$ cat src/rtl/uart_rx_fifo.sv
`default_nettype none
// ============================================================================
// Module   : uart_rx_fifo
// Purpose  : Buffered 8N1 UART receiver. The serial line is synchronised,
//            each bit is sampled at mid-bit, and the start and stop bits are
//            checked. Good bytes go into a first-word fall-through FIFO that
//            the consumer drains at its own pace.
// Ports    : CLK        - system clock, rising edge
//            RST        - synchronous active-high reset
//            RX_IN      - asynchronous serial line, idle high
//            rd_en      - pop the head entry (ignored while empty)
//            data_out   - FIFO head, valid while empty==0
//            empty      - FIFO holds no entries
//            full       - FIFO holds FIFO_DEPTH entries
//            count      - number of entries held
//            frame_err  - 1-cycle pulse, stop bit sampled low
//            overrun    - 1-cycle pulse, good byte dropped because FIFO full
// Revision : 1.0 - initial release
// ============================================================================
module uart_rx_fifo #(
  parameter int CLK_PER_BITS = 1086,
  parameter int FIFO_DEPTH   = 8
) (
  input  logic                          CLK,
  input  logic                          RST,
  input  logic                          RX_IN,
  input  logic                          rd_en,
  output logic [7:0]                    data_out,
  output logic                          empty,
  output logic                          full,
  output logic [$clog2(FIFO_DEPTH):0]   count,
  output logic                          frame_err,
  output logic                          overrun
);

  localparam int              AW        = $clog2(FIFO_DEPTH);
  localparam int              CW        = $clog2(CLK_PER_BITS);
  localparam logic [CW-1:0]   BIT_LAST  = CW'(CLK_PER_BITS - 1);
  localparam logic [CW-1:0]   BIT_HALF  = CW'((CLK_PER_BITS - 1) / 2);
  localparam logic [AW:0]     DEPTH_CNT = (AW + 1)'(FIFO_DEPTH);

  // --------------------------------------------------------------------------
  // Two-flop synchroniser; resets to the idle (high) line level so a reset
  // never looks like a start bit.
  // --------------------------------------------------------------------------
  logic rx_meta;
  logic rx_s;

  always_ff @(posedge CLK) begin
    if (RST) begin
      rx_meta <= 1'b1;
      rx_s    <= 1'b1;
    end else begin
      rx_meta <= RX_IN;
      rx_s    <= rx_meta;
    end
  end

  // --------------------------------------------------------------------------
  // Receive FSM
  // --------------------------------------------------------------------------
  typedef enum logic [2:0] {
    S_IDLE    = 3'd0,
    S_START   = 3'd1,
    S_DATA    = 3'd2,
    S_STOP    = 3'd3,
    S_WAIT_HI = 3'd4
  } state_t;

  state_t        state;
  state_t        state_nxt;
  logic [CW-1:0] clk_cnt;
  logic [CW-1:0] clk_cnt_nxt;
  logic [2:0]    bit_idx;
  logic [2:0]    bit_idx_nxt;
  logic [7:0]    shift;
  logic [7:0]    shift_nxt;
  logic          stop_sample;

  always_ff @(posedge CLK) begin
    if (RST) begin
      state   <= S_IDLE;
      clk_cnt <= '0;
      bit_idx <= '0;
      shift   <= '0;
    end else begin
      state   <= state_nxt;
      clk_cnt <= clk_cnt_nxt;
      bit_idx <= bit_idx_nxt;
      shift   <= shift_nxt;
    end
  end

  always_comb begin
    state_nxt   = state;
    clk_cnt_nxt = clk_cnt;
    bit_idx_nxt = bit_idx;
    shift_nxt   = shift;
    stop_sample = 1'b0;
    case (state)
      S_IDLE: begin
        if (!rx_s) begin
          state_nxt   = S_START;
          clk_cnt_nxt = '0;
        end
      end
      S_START: begin
        // Half a bit in: a line that is high again was only a glitch.
        if (clk_cnt == BIT_HALF) begin
          clk_cnt_nxt = '0;
          bit_idx_nxt = '0;
          state_nxt   = rx_s ? S_IDLE : S_DATA;
        end else begin
          clk_cnt_nxt = clk_cnt + 1'b1;
        end
      end
      S_DATA: begin
        if (clk_cnt == BIT_LAST) begin
          clk_cnt_nxt        = '0;
          shift_nxt[bit_idx] = rx_s;
          if (bit_idx == 3'd7) begin
            state_nxt = S_STOP;
          end else begin
            bit_idx_nxt = bit_idx + 1'b1;
          end
        end else begin
          clk_cnt_nxt = clk_cnt + 1'b1;
        end
      end
      S_STOP: begin
        if (clk_cnt == BIT_LAST) begin
          clk_cnt_nxt = '0;
          stop_sample = 1'b1;
          // A low stop bit may be a break; wait for the line to recover
          // before hunting for the next start bit.
          state_nxt   = rx_s ? S_IDLE : S_WAIT_HI;
        end else begin
          clk_cnt_nxt = clk_cnt + 1'b1;
        end
      end
      S_WAIT_HI: begin
        if (rx_s) begin
          state_nxt = S_IDLE;
        end
      end
      default: begin
        state_nxt = S_IDLE;
      end
    endcase
  end

  // --------------------------------------------------------------------------
  // FIFO
  // --------------------------------------------------------------------------
  logic [7:0]    mem [FIFO_DEPTH];
  logic [AW-1:0] wr_ptr;
  logic [AW-1:0] rd_ptr;
  logic          push;
  logic          pop;

  assign empty = (count == '0);
  assign full  = (count == DEPTH_CNT);
  assign pop   = rd_en && !empty;
  // A same-cycle pop frees a slot, so a full FIFO can still take the byte.
  assign push  = stop_sample && rx_s && (!full || pop);

  assign data_out = empty ? 8'h00 : mem[rd_ptr];

  always_ff @(posedge CLK) begin
    if (push) begin
      mem[wr_ptr] <= shift;
    end
  end

  always_ff @(posedge CLK) begin
    if (RST) begin
      wr_ptr    <= '0;
      rd_ptr    <= '0;
      count     <= '0;
      frame_err <= 1'b0;
      overrun   <= 1'b0;
    end else begin
      if (push) begin
        wr_ptr <= wr_ptr + 1'b1;
      end
      if (pop) begin
        rd_ptr <= rd_ptr + 1'b1;
      end
      case ({push, pop})
        2'b10:   count <= count + 1'b1;
        2'b01:   count <= count - 1'b1;
        default: count <= count;
      endcase
      frame_err <= stop_sample && !rx_s;
      overrun   <= stop_sample && rx_s && !push;
    end
  end

endmodule
`default_nettype wire

$ cat config.mk
export PLATFORM = asap7
export DESIGN_NAME = uart_rx_fifo
export DESIGN_NICKNAME = d
export VERILOG_FILES = /design/src/rtl/uart_rx_fifo.sv
export SDC_FILE = /design/constraint.sdc
export NUM_CORES = 1
export LEC_CHECK = 0
export BUFFER_PORTS_ARGS = -buffer_cell BUFx2_ASAP7_75t_R
export CORE_MARGIN = 1.5
export CORE_UTILIZATION = 45
export CORNER = WC
export DETAILED_ROUTE_END_ITERATION = 10
export GPL_ROUTABILITY_DRIVEN = 0
export PLACE_DENSITY_LB_ADDON = 0.15
export SETUP_SLACK_MARGIN = 40.0
export SYNTH_ARGS = -nofsm -noshare
export SYNTH_HDL_FRONTEND = slang
export SYNTH_SLANG_ARGS = --single-unit
$ cat constraint.sdc
# times in ps, capacitances in fF
create_clock -name CLK -period 560 [get_ports CLK]
set_input_delay 56 -clock CLK [delete_from_list [all_inputs] [get_ports CLK]]
set_output_delay 56 -clock CLK [all_outputs]
set_load 5 [all_outputs]
### Yosys cells after proc, flatten, opt, wreduce, memory -nomap -nowiden

Memory sizes are Yosys's and may differ from the RTL's. A register that Yosys moved wholly into a read port is not among the register bits.
Index checks and enable logic that the tools add are counted.

* register bits: 39
* bits in writable memories: 64
* input bits: 4
* output and inout port bits: 16
* logic and storage cells: 86
* memories: 1

Memories
* mem: words 8, width 8, read ports 1, clocked after Yosys merged registers in 1, wr ports 1, RTL line 155 `logic [7:0] mem [FIFO_DEPTH];`

* add/subtract/negate cells: 6
* $lt $le $gt $ge: 2
* equality and inequality tests: 17
* muxes and demuxes: 28
* reduce and logical (&&, ||, !) cells: 21

Operator list (number)
* 3-bit 2-to-1 mux: 12
* 11-bit 2-to-1 mux: 3
* 11-bit case mux with 3 select lines: 1
* 3-bit case mux with 5 select lines: 1
* 2-bit inequality test (second input constant): 7
* 11-bit by 1-bit adder with 11-bit output (second input constant): 1
* 11-bit by 10-bit == test with 1-bit output (second input constant): 1
* 11-bit == test (second input constant): 1
* 3-bit by 1-bit adder with 3-bit output (second input constant): 3
* 8-bit bitwise mux: 1
* 8-bit 2-to-1 mux: 1
* 4-bit case mux with 2 select lines: 1
* 3-bit by 2-bit == test with 1-bit output (second input constant): 2
* 3-bit == test (second input constant): 2
* 1-bit logical AND: 6
* 3-bit case mux with 2 select lines: 1
* 6-bit AND reduction: 1
* 1-bit 2-to-1 mux: 5
* 4-bit by 1-bit adder with 4-bit output (second input constant): 1
* 4-bit == test (second input constant): 1
* 1-bit zero test: 4
* 4-bit zero test: 1
* 3-bit by 4-bit less-than comparator with 1-bit output (second input constant): 1
* 2-bit AND reduction: 2
* other kinds (13): 14

### Depth between registers and ports, before layout

Gate-level depths: netlist of run 1.

* word-level depth: 7
* gate-level depth with buffers: 10
* gate-level depth less buffers: 10

### Worst setup path after synthesis of run 1

No wires, ideal clock.

* path kind: register to register
* start: register rx_s
* end: register clk_cnt[10]
* setup time: 28.1 ps
* arrival time: 472.2 ps
* required time: 531.9 ps
* setup slack: 59.6 ps
* stages on the path, launching flop included: 8
* path buffers: 1
* clock period less this slack: 500.4 ps
* path through: DFFHQNx1 > INVx1 > AO21x2 > OR5x1 > BUFx3 > OR5x1 > XOR2x2 > AND2x2

* cells in the longest elaborated chain, start to end: 2

Ends and longest elaborated chain
* start, declared: RTL line 47 `logic rx_s;`
* start signal, assigned: RTL line 55 `rx_s <= rx_meta;`
* 2-bit inequality test (no source line)
* 2-bit AND reduction (no source line)
* end signal, assigned: RTL line 88 `clk_cnt <= clk_cnt_nxt;`
* end, declared: RTL line 72 `logic [CW-1:0] clk_cnt;`

Every way passes these cells.
A chain may end at the register's enable or synchronous reset.

==> summary.txt, run 1 <==
Timing
  • Worst slew margin relative to its limit: 35.2%
  • Slew Viols, Final: 0
  • Worst slew pin tran: 207 ps
  • Fin Clk Skew: 7.38 ps
  • Fin crit share: 93.3%
  • Final hold violation count: 0
  • Setup violators final: 0
  • Sum Neg Setup Slack: 0 ps
  • Shortest period the worst path allows: ~520 ps
  • Max Fclk: ~1900 MHz
  • Unrepaired setup endpoints after global routing: yes

GRT
  • Leftover overflow at the end of global routing: 0
  • First-pass GRT wire length: ~2.3 mm
  • Maximum number of pins on one net before global-route repair: 17
  • All-Layer GR Usage: 6.77%
  • Via count of the first global-routing pass: 4509

Logic synthesis
  • Cell area after technology mapping: 77.1 sq um
  • Cell type with the largest total area after synthesis: DFFHQNx1
  • Instance count of the mapped netlist: slightly above 600
  • Most repeated cell in the gate-level netlist after synthesis: DFFHQNx1
  • YS warnings: 1
  • Number of different library cells in the post-synthesis netlist: 36
  • Post-synthesis register bit count: 106
  • Sequential cell area fraction in the yosys report: approximately 40%
  • Syn avg cell area: 0.128 sq um
  • Net Count, Synth: 610
  • Fraction of registers with async set/reset: 0%
  • Synth top area share: between 40% and 50%
  • Leading cell types by count after synthesis: 106 x DFFHQNx1, 67 x AND2x2, 63 x NAND2x1
  • Cell types with the largest area share after synthesis: DFFHQNx1 40%, AOI21x1 8.0%, AND2x2 7.6%, NAND2x1 7.1%, OA211x2 5.4%
  • Most frequently used flop master after synthesis: DFFHQNx1

Routing
  • DR vias/cell: just under 7
  • Routed wire length per instance: between 1.5 and 2 microns
  • M3 WL: 700 microns
  • Pre-antenna DRT Iters: 4
  • M4 wire length: between 70 and 80 microns
  • Iteration-0 DRC count of the detailed router: around 140
  • Residual antenna-violating net count after detailed routing: 0
  • Total number of vias: 5065
  • Post-Route WL: around 1.4 mm
  • M2 layer wirelength in the final routing: 639 microns
  • Drt drc: 0

Setup path
  • Data arrival time at the worst-slack endpoint: roughly 470 ps
  • Critical Path RT: ~500 ps
  • Slack of the worst reg-to-reg path: approximately 53 ps
  • Critical path start-end classification: flip-flop to output pin
  • Startpoint type of the worst setup path: flip-flop
  • Kind of end point of the critical path: output pin
  • Crit Path Max Fanout: 14

Clock tree
  • CTS sink count: between 100 and 150
  • CTS clock-pin slew for the worst setup and hold paths: around 44 ps
  • Master cell of the clock root buffer: BUFx4
  • Deepest level of the CTS H-tree: 3
  • Max clock buf depth: 2
  • Worst-Skew Late Latency: approximately 98 ps
  • Clock tree from TritonCTS: built
  • TritonCTS Buffers: 9

Pwr
  • Maximum resistive drop on vdd: about 1500 uV
  • Standby leakage power: roughly 1.2 uW
  • Power density normalized to cell area: 4290 nW/um^2

Layout
  • Signed area change from the synthesized netlist to the final layout: 8.39%
  • Net count reported at finish: about 630
  • Share of final-layout standard cells stronger than drive strength 1: 35.9%
  • Post-route cell area: 83.6 sq um
  • Antenna fix cells: 0

Die
  • Cell row count: between 40 and 50
  • Core area: about 170 sq um
  • Y dimension of the die: roughly 16 microns
  • Die boundary width: 16.1 microns
  • Ports: 20
  • Die Area: approximately 260 sq um
  • Effective utilization at floorplan: 45.5%

Status
  • Outcome: complete, no violations

Hold path
  • Kind of path behind the tightest hold check: primary input to flip-flop

Place
  • Post-detailed-placement half-perimeter wirelength: ~1.0 mm
  • Area after detailed placement: between 70 and 80 sq um
  • Count of buffers inserted at the top-level ports: 19

Run
  • # Max-Cap Violations: 0
==> power breakdown <==
| part | total (uW) | internal [uW] | switching (uW) |
|---|---|---|---|
| registers | 182 | 179 | 2.76 |
| logic | 67.7 | 32.2 | 34.6 |
| clock network | 108 | 51.3 | 57.1 |
| total | 358 | 263 | 94.5 |
==> cell usage in the layout, fill, tap and decap left out, types with 2 or more instances in the layout <==
| master | count |
|---|---|
| BUFx6f | 3 |
| DFFHQNx1 | 105 |
| BUFx2 | 37 |
| INVx1 | 62 |
| OR4x1 | 5 |
| AOI211x1 | 4 |
| OR3x1 | 32 |
| BUFx4 | 9 |
| OA211x2 | 36 |
| AND4x1 | 11 |
| OR4x2 | 5 |
| OR2x2 | 4 |
| XNOR2x2 | 4 |
| INVx3 | 2 |
| BUFx3 | 10 |
| AND2x2 | 67 |
| OAI21x1 | 6 |
| BUFx4f | 3 |
| XOR2x2 | 6 |
| AND5x1 | 4 |
| AO21x1 | 13 |
| OA21x2 | 25 |
| AOI21x1 | 53 |
| NAND2x1 | 63 |
| NOR2x1 | 14 |
| AND3x1 | 26 |
| OR5x2 | 2 |
| BUFx12f | 4 |
| OR5x1 | 3 |
| NOR2x2 | 2 |
==> critical path, cell delays in order (launching register included) <==
cell      delay [ps]
DFFHQNx3         126
BUFx6f            45
BUFx12f           32
OA211x2           49
OR3x1             50
AND3x1            29
BUFx3             35
==> final timing paths <==
check | startpoint | to | cells after the start
worst max-delay path | flip-flop | data_out[5] | 6
worst min-delay path | RX_IN | rx_meta | 3
worst max register to register | clk_cnt[6] | shift[6] | 7
worst min register to register | rx_meta | rx_s | 1
==> cell families after synthesis <==
family	after synthesis	share of synthesized area, %
xor gates and xnor gates	10	2.08
adders and majority gates	1	0.265
DFF	106	40.1
AOI/OAI and AO/OA	142	21.0
buffers and inverters	106	8.09
and+or+nand+nor	240	28.5
==> timing repair <==
action | in CTS | in global routing
pin swaps | 7 | 2
resized for setup | 21 | 0
hold endpoints to repair | 2 | 0
hold buffers | 2 | 0
setup endpoints to repair | 9 | 33
setup buffers | 6 | 4
gates cloned | 2 | 0
==> final cells by class <==
type / count / area [sq um]
Clock buffer: 14 / 1.91
Inverter: 63 / 2.77
Timing Repair Buffer: 54 / 5.06
Multi-Input combinational cell: 393 / 40.0
Fill cell: 842 / 85.7
Clock inverter: 2 / 0.146
Tap cell: 96 / 2.80
Sequential cell: 106 / 30.9
==> per-layer routing <==
| metal | part of all wire, % | vias to the layer above | global-route usage, % |
|---|---|---|---|
| M1 | - | 2070 | - |
| M2 | 44 | 2800 | 16.1 |
| M3 | 49 | 178 | 13.5 |
| M4 | 5.3 | 17 | 1.37 |
| M5 | 1.6 | 0 | 1.88 |
| M6 | 0 | 0 | 0 |
| M7 | 0 | - | 0 |
==> state kept, by name, summed over array words and instances (netlist names), named ones only <==
| signal | count |
|---|---|
| rd_ptr | 3 |
| rx_meta | 1 |
| wr_ptr | 3 |
| clk_cnt | 11 |
| count | 4 |
| frame_err | 1 |
| state | 3 |
| bit_idx | 3 |
| rx_s | 1 |
| mem | 64 |
| shift | 8 |
| overrun | 1 |
==> stage by stage <==
| step | utilization [%] | cells | total power (uW) | setup slack [ps] | hold slack, ps |
|---|---|---|---|---|---|
| 6_report | 49.4 | 728 | 358 | 37.6 | 13.7 |
| 5_1_grt | 49.4 | 728 | 368 | 18.0 | 5.59 |
| 4_1_cts | 49.2 | 724 | 361 | 30.3 | 9.39 |
| 3_5_place_dp | 47.0 | 698 | 250 | 49.0 | 68.7 |
| 3_3_place_gp | 47.0 | 698 | 250 | 51.5 | 68.6 |
| 2_1_floorplan | - | 605 | 241 | 59.6 | 67.4 |
Power figures use the tool's default switching activity.
==> inputs of run 2 (changes only) <==
--- a/config.mk
+++ b/config.mk
@@ -7,7 +7,7 @@
 export LEC_CHECK = 0
 export BUFFER_PORTS_ARGS = -buffer_cell BUFx2_ASAP7_75t_R
 export CORE_MARGIN = 1.5
-export CORE_UTILIZATION = 45
+export CORE_UTILIZATION = 35
 export CORNER = WC
 export DETAILED_ROUTE_END_ITERATION = 10
 export GPL_ROUTABILITY_DRIVEN = 0
==> run 2 against run 1 <==
- worst hold slack worse by 12 ps
- routed wire length is 5.2% higher
- register-to-register slack worse by 9.7 ps
- clock skew increased by 0.78 ps
- count of clock-buffer cells in the layout shrank 1
- cell count up 1.8%
- first-iteration DRC count shrank 4.3%
- clock power hardly changed
- final area increased by 1.4%
- worst setup slack got worse by 6.0 ps
- critical endpoint unchanged
- fmax down 1.1%
- global-route usage shrank 1.0 points
==> summary.txt, run 2 (same netlist as run 1, synthesis figures left out) <==
Setup path
  • Startpoint type of the worst setup path: flip-flop (unchanged)
  • Slack of the worst reg-to-reg path: 43 ps (was 53 ps)
  • Number of cells traversed by the worst register-to-register path: 7 (unchanged)
  • Highest-delay cell along the critical path: DFFHQNx3 (unchanged)
  • Critical path start-end classification: flip-flop to output pin (unchanged)
  • Combined buffer and inverter count along the critical path: 3 (unchanged)
  • Total number of cells along the worst setup path: 6 (unchanged)
  • Crit Path Max Fanout: 12 (was 14)
  • Cell-by-cell trace of the critical path: BUFx6f, BUFx12f, OA211x2, OR3x1, AND3x1, BUFx3 (unchanged)
  • Largest delay contributor family on the critical path: flip-flops (unchanged)
  • Data arrival time at the worst-slack endpoint: 472 ps (was 466 ps)
  • Kind of end point of the critical path: output pin (unchanged)
  • Slowest cell delay on critical path: 130 ps (was 126 ps)
  • Critical Path RT: 504 ps (about the same)

Layout
  • Post-route cell area: 84.8 sq um (was 83.6 sq um)
  • Commonest non-fill, non-tap cell in the layout: DFFHQNx1 (unchanged)
  • Fill count: 1051 (was 842)
  • Net count reported at finish: 633 (was 632)
  • Signed area change from the synthesized netlist to the final layout: 9.92% (was 8.39%)
  • Most frequent cells in the layout: 105 x DFFHQNx1, 67 x AND2x2, 63 x NAND2x1, 62 x INVx1, 53 x AOI21x1 (unchanged)
  • Largest Register: mem (unchanged)
  • Flip-flop count of the largest register, all copies and words added: 64 (unchanged)
  • Antenna fix cells: 0 (unchanged)
  • Share of final-layout standard cells stronger than drive strength 1: 36.0% (was 35.9%)
  • Largest registers: mem: 64 flops, clk_cnt: 11 flops, shift: 8 flops (unchanged)

Timing
  • Fin crit share: 94.4% (was 93.3%)
  • Worst slew pin tran: 205 ps (was 207 ps)
  • Final hold violation count: 0 (unchanged)
  • Slew Viols, Final: 0 (unchanged)
  • Final setup slack of the worst path: 31.6 ps (was 37.6 ps)
  • Worst slew margin relative to its limit: 35.9% (was 35.2%)
  • Setup violators final: 0 (unchanged)
  • Fin Clk Skew: 8.15 ps (was 7.38 ps)
  • Max Fclk: 1890 MHz (was 1910 MHz)
  • Unrepaired setup endpoints after global routing: yes (unchanged)
  • Sum Neg Setup Slack: 0 ps (unchanged)
  • Shortest period the worst path allows: 528 ps (was 522 ps)

Hold path
  • Hold-critical path depth: 2 (was 3)
  • Kind of path behind the tightest hold check: primary input to flip-flop (unchanged)

Die
  • Die Area: 318 sq um (was 259 sq um)
  • Y dimension of the die: 17.8 microns (was 16.1 microns)
  • Ports: 20 (unchanged)
  • Effective utilization at floorplan: 35.8% (was 45.5%)
  • Cell row count: 54 (was 48)
  • Core area: 216 sq um (was 169 sq um)
  • Die boundary width: 17.8 microns (was 16.1 microns)

Pwr
  • Power density normalized to cell area: 4250 nW/um^2 (was 4290 nW/um^2)
  • Standby leakage power: 1.21 uW (was 1.19 uW)
  • Maximum resistive drop on vdd: 1890 uV (was 1480 uV)

Routing
  • Residual antenna-violating net count after detailed routing: 0 (unchanged)
  • Pre-antenna DRT Iters: 3 (was 4)
  • Total number of vias: 5027 (was 5065)
  • Post-Route WL: 1.52 mm (was 1.44 mm)
  • Drt drc: 0 (unchanged)
  • DR vias/cell: 6.78 (was 6.96)
  • Iteration-0 DRC count of the detailed router: 133 (was 139)
  • Routed wire length per instance: 2.04 microns (was 1.98 microns)

Clock tree
  • Deepest level of the CTS H-tree: 3 (unchanged)
  • CTS sink count: 106 (unchanged)
  • CTS clock-pin slew for the worst setup and hold paths: 44 ps (about the same)
  • Clock tree from TritonCTS: built (unchanged)
  • Max clock buf depth: 2 (unchanged)
  • TritonCTS Buffers: 9 (unchanged)
  • Worst-Skew Late Latency: 100 ps (was 98 ps)
  • Master cell of the clock root buffer: BUFx4 (unchanged)

Run
  • # Max-Cap Violations: 0 (unchanged)

Place
  • Count of buffers inserted at the top-level ports: 19 (unchanged)
  • Area after detailed placement: 79.9 sq um (was 79.5 sq um)
  • Post-detailed-placement half-perimeter wirelength: 1.07 mm (was 1.01 mm)
  • Setup slack at placement: 60.5 ps (was 49.0 ps)

GRT
  • Leftover overflow at the end of global routing: 0 (unchanged)
  • Via count of the first global-routing pass: 4526 (was 4509)
  • All-Layer GR Usage: 5.77% (was 6.77%)
  • First-pass GRT wire length: 2.36 mm (was 2.27 mm)
  • Maximum number of pins on one net before global-route repair: 18 (was 17)

Status
  • Outcome: complete, no violations (unchanged)
## run 2: worst register-to-register path, delay by kind of cell (launching register included)
family | cells | stage delay (ps)
simple gates | 4 | 280
buf+inv | 2 | 67
flops | 1 | 102
compound gates | 1 | 46
## run 2: area by class of cell
cell class              instances  area, sq um  area share, %
flip-flops and latches        106         30.9           36.5
clock buffers                  13         1.71           2.01
inverters                      63         2.77           3.27
clock inverters                 3        0.714          0.843
multi-input cells             393         40.0           47.2
repair buffers                 55         5.53           6.52
well taps                     108         3.15           3.71
## run 2: path summary, 6_finish.rpt
kind,start,endpoint
worst max-delay path,flip-flop,data_out[5]
worst min-delay path,RST,shift[1]
worst max register to register,clk_cnt[6],shift[6]
worst min register to register,rx_meta,rx_s
## run 2: report_power, final
group / total (uW) / internal (uW) / switching [uW]
clock network: 108 / 48.2 / 59.7
logic: 70.1 / 33.8 / 35.5
registers: 182 / 179 / 2.72
total: 360 / 261 / 97.9
## run 2: repair_timing
item                                    4_1_cts  5_1_grt
setup buffers                                 6        4
endpoints found under the setup margin        8       23
resized for setup                            26        3
hold buffers                                  1        1
gates cloned                                  2        1
hold endpoints to repair                      1        1
pin swaps                                    11       10
## run 2: stage by stage
stage	cells	utilization [%]	power (uW)	hold WS [ps]
after floorplan	605	-	241	67.4
after global placement	710	37.1	251	68.6
after detailed placement	710	37.1	251	68.1
after CTS	735	39.1	363	0.368
after global routing	741	39.3	371	2.03
final	741	39.3	360	1.24
## run 2: metal layers
layer,global-route usage (%),up-vias,routed length [microns]
M5,1.01,2,14
M6,0,0,0
M2,14.1,2761,707
M1,-,2071,-
M7,0,-,0
M4,1.77,21,72
M3,11.2,172,720
==> inputs of run 3 (changes only) <==
--- a/config.mk
+++ b/config.mk
@@ -12,6 +12,7 @@
 export DETAILED_ROUTE_END_ITERATION = 10
 export GPL_ROUTABILITY_DRIVEN = 0
 export PLACE_DENSITY_LB_ADDON = 0.15
+export REMOVE_ABC_BUFFERS = 1
 export SETUP_SLACK_MARGIN = 40.0
 export SYNTH_ARGS = -nofsm -noshare
 export SYNTH_HDL_FRONTEND = slang
==> run 3 against run 2 <==
- fmax is 0.69% higher
- global-route usage is essentially flat
- clock skew rose by 0.17 ps
- final area fell by 1.8%
- die area unchanged
- combinational power is 12% lower
- register-to-register slack improved by 11 ps
- core utilization down 0.71 points
- largest cell class unchanged
==> summary.txt, run 3 (same netlist as run 1, synthesis figures left out) <==
Status
  • Outcome: complete, no violations (unchanged)

Timing
  • Worst slew pin tran: 213 ps (was 205 ps)
  • Shortest period the worst path allows: 525 ps (was 528 ps)
  • Worst slew margin relative to its limit: 33.3% (was 35.9%)
  • Fin Clk Skew: 8.32 ps (was 8.15 ps)
  • Setup violators final: 0 (unchanged)
  • Max Fclk: 1910 MHz (was 1890 MHz)
  • Fin crit share: 93.7% (was 94.4%)
  • Unrepaired setup endpoints after global routing: yes (unchanged)
  • Slew Viols, Final: 0 (unchanged)
  • Final hold violation count: 0 (unchanged)

GRT
  • Via count of the first global-routing pass: 4543 (was 4526)
  • First-pass GRT wire length: 2.35 mm (was 2.36 mm)
  • Leftover overflow at the end of global routing: 0 (unchanged)
  • Maximum number of pins on one net before global-route repair: 29 (was 18)
  • All-Layer GR Usage: 5.73% (was 5.77%)

Clock tree
  • CTS sink count: 106 (unchanged)
  • Worst-Skew Late Latency: 100 ps (about the same)
  • Clock tree from TritonCTS: built (unchanged)
  • CTS clock-pin slew for the worst setup and hold paths: 49 ps (was 44 ps)
  • Deepest level of the CTS H-tree: 3 (unchanged)
  • Max clock buf depth: 2 (unchanged)
  • Master cell of the clock root buffer: BUFx4 (unchanged)
  • TritonCTS Buffers: 9 (unchanged)

Pwr
  • Total power consumption of the routed design: 364 uW (was 360 uW)
  • Standby leakage power: 1.16 uW (was 1.21 uW)
  • Maximum resistive drop on vdd: 1600 uV (was 1890 uV)
  • Power density normalized to cell area: 4370 nW/um^2 (was 4250 nW/um^2)

Routing
  • Residual antenna-violating net count after detailed routing: 0 (unchanged)
  • Iteration-0 DRC count of the detailed router: 94 (was 133)
  • Pre-antenna DRT Iters: 3 (unchanged)
  • Drt drc: 0 (unchanged)
  • Total number of vias: 5017 (was 5027)
  • Routed wire length per instance: 2.04 microns (about the same)
  • DR vias/cell: 6.84 (was 6.78)
  • Post-Route WL: 1.49 mm (was 1.52 mm)

Setup path
  • Kind of end point of the critical path: output pin (unchanged)
  • Startpoint type of the worst setup path: flip-flop (unchanged)
  • Crit Path Max Fanout: 28 (was 12)
  • Number of cells traversed by the worst register-to-register path: 5 (was 7)
  • Data arrival time at the worst-slack endpoint: 469 ps (was 472 ps)
  • Critical path start-end classification: flip-flop to output pin (unchanged)
  • Critical Path RT: 504 ps (about the same)

Run
  • # Max-Cap Violations: 0 (unchanged)

Die
  • Ports: 20 (unchanged)
  • Die boundary width: 17.8 microns (unchanged)
  • Cell row count: 54 (unchanged)
  • Core area: 216 sq um (unchanged)
  • Die Area: 318 sq um (unchanged)
  • Y dimension of the die: 17.8 microns (unchanged)
  • Effective utilization at floorplan: 35.8% (unchanged)

Layout
  • Multi-input combinational cell area: 40.0 sq um (unchanged)
  • Commonest non-fill, non-tap cell in the layout: DFFHQNx1 (unchanged)
  • Signed area change from the synthesized netlist to the final layout: 7.94% (was 9.92%)
  • Post-route cell area: 83.3 sq um (was 84.8 sq um)
  • Net count reported at finish: 625 (was 633)
  • Sequential cell area: 30.9 sq um (unchanged)
  • Antenna fix cells: 0 (unchanged)
  • Flip-flop count of the largest register, all copies and words added: 64 (unchanged)
  • Share of final-layout standard cells stronger than drive strength 1: 35.2% (was 36.0%)
  • Largest Register: mem (unchanged)
  • Fill count: 1065 (was 1051)
  • Largest registers: mem: 64 flops, clk_cnt: 11 flops, shift: 8 flops (unchanged)
  • Most frequent cells in the layout: 105 x DFFHQNx1, 67 x AND2x2, 63 x NAND2x1, 62 x INVx1, 53 x AOI21x1 (unchanged)

Hold path
  • Hold-critical path depth: 3 (was 2)
  • Kind of path behind the tightest hold check: primary input to flip-flop (unchanged)

Place
  • Post-detailed-placement half-perimeter wirelength: 1.08 mm (was 1.07 mm)
  • Count of buffers inserted at the top-level ports: 19 (unchanged)
  • Area after detailed placement: 80.1 sq um (was 79.9 sq um)
-- run 3: cell count changes in the layout (fill, tap and decap cells not counted) --
cell,before,now
BUFx10,1,0
BUFx12f,5,2
BUFx2,35,44
BUFx24,1,2
BUFx3,11,0
BUFx6f,5,1
CKINVDCx5p33,2,1
INVx6,0,2
-- run 3: layer usage --
layer  global-route usage (%)  vias up  wire (microns)
M7                          0        -               0
M6                          0        0               0
M5                      0.950        0              14
M4                       1.65       21              73
M3                       11.6      149             733
M2                       13.6     2792             672
M1                          -     2055               -
-- run 3: critical path, stage by stage (launching register included) --
cell      delay (ps)
DFFHQNx3         138
BUFx12f           50
OA211x2           53
OR3x1             52
AND3x1            30
BUFx2             41
-- run 3: worst paths after layout --
check / from / endpoint / slack (ps)
max: flip-flop / data_out[2] / 35
min: RX_IN / rx_meta / 12
max reg2reg: clk_cnt[4] / mem[3][1] / 55
min reg2reg: rx_meta / rx_s / 67
-- run 3: cell type report --
class	count	area share, %
Clock buffer	12	2.29
Clock inverter	4	0.753
Inverter	63	3.33
Multi-Input combinational cell	393	48.0
Sequential cell	106	37.2
Tap cell	108	3.78
Timing Repair Buffer	47	4.66
-- run 3: power by group --
group	switching, uW	internal (uW)	total [uW]
registers	2.40	179	182
logic	34.0	27.1	61.9
clock network	62.7	57.3	120
-- run 3: stage by stage --
step | setup WS, ps | cells | utilization [%] | hold WS (ps) | TNS, ps
after global routing | 16.9 | 733 | 38.6 | 2.40 | 0
after global placement | 67.3 | 712 | 37.1 | 67.7 | 0
after floorplan | -76.0 | 562 | - | 47.3 | -608
after detailed placement | 64.3 | 712 | 37.1 | 67.9 | 0
after CTS | 33.0 | 731 | 38.5 | 6.99 | 0
final | 35.2 | 733 | 38.6 | 11.8 | 0
-- run 3: timing repair --
action / CTS / global route
endpoints found under the setup margin: 8 / 13
resized for setup: 6 / 0
setup buffers: 1 / 2
hold buffers: 2 / 0
hold endpoints to repair: 2 / 0
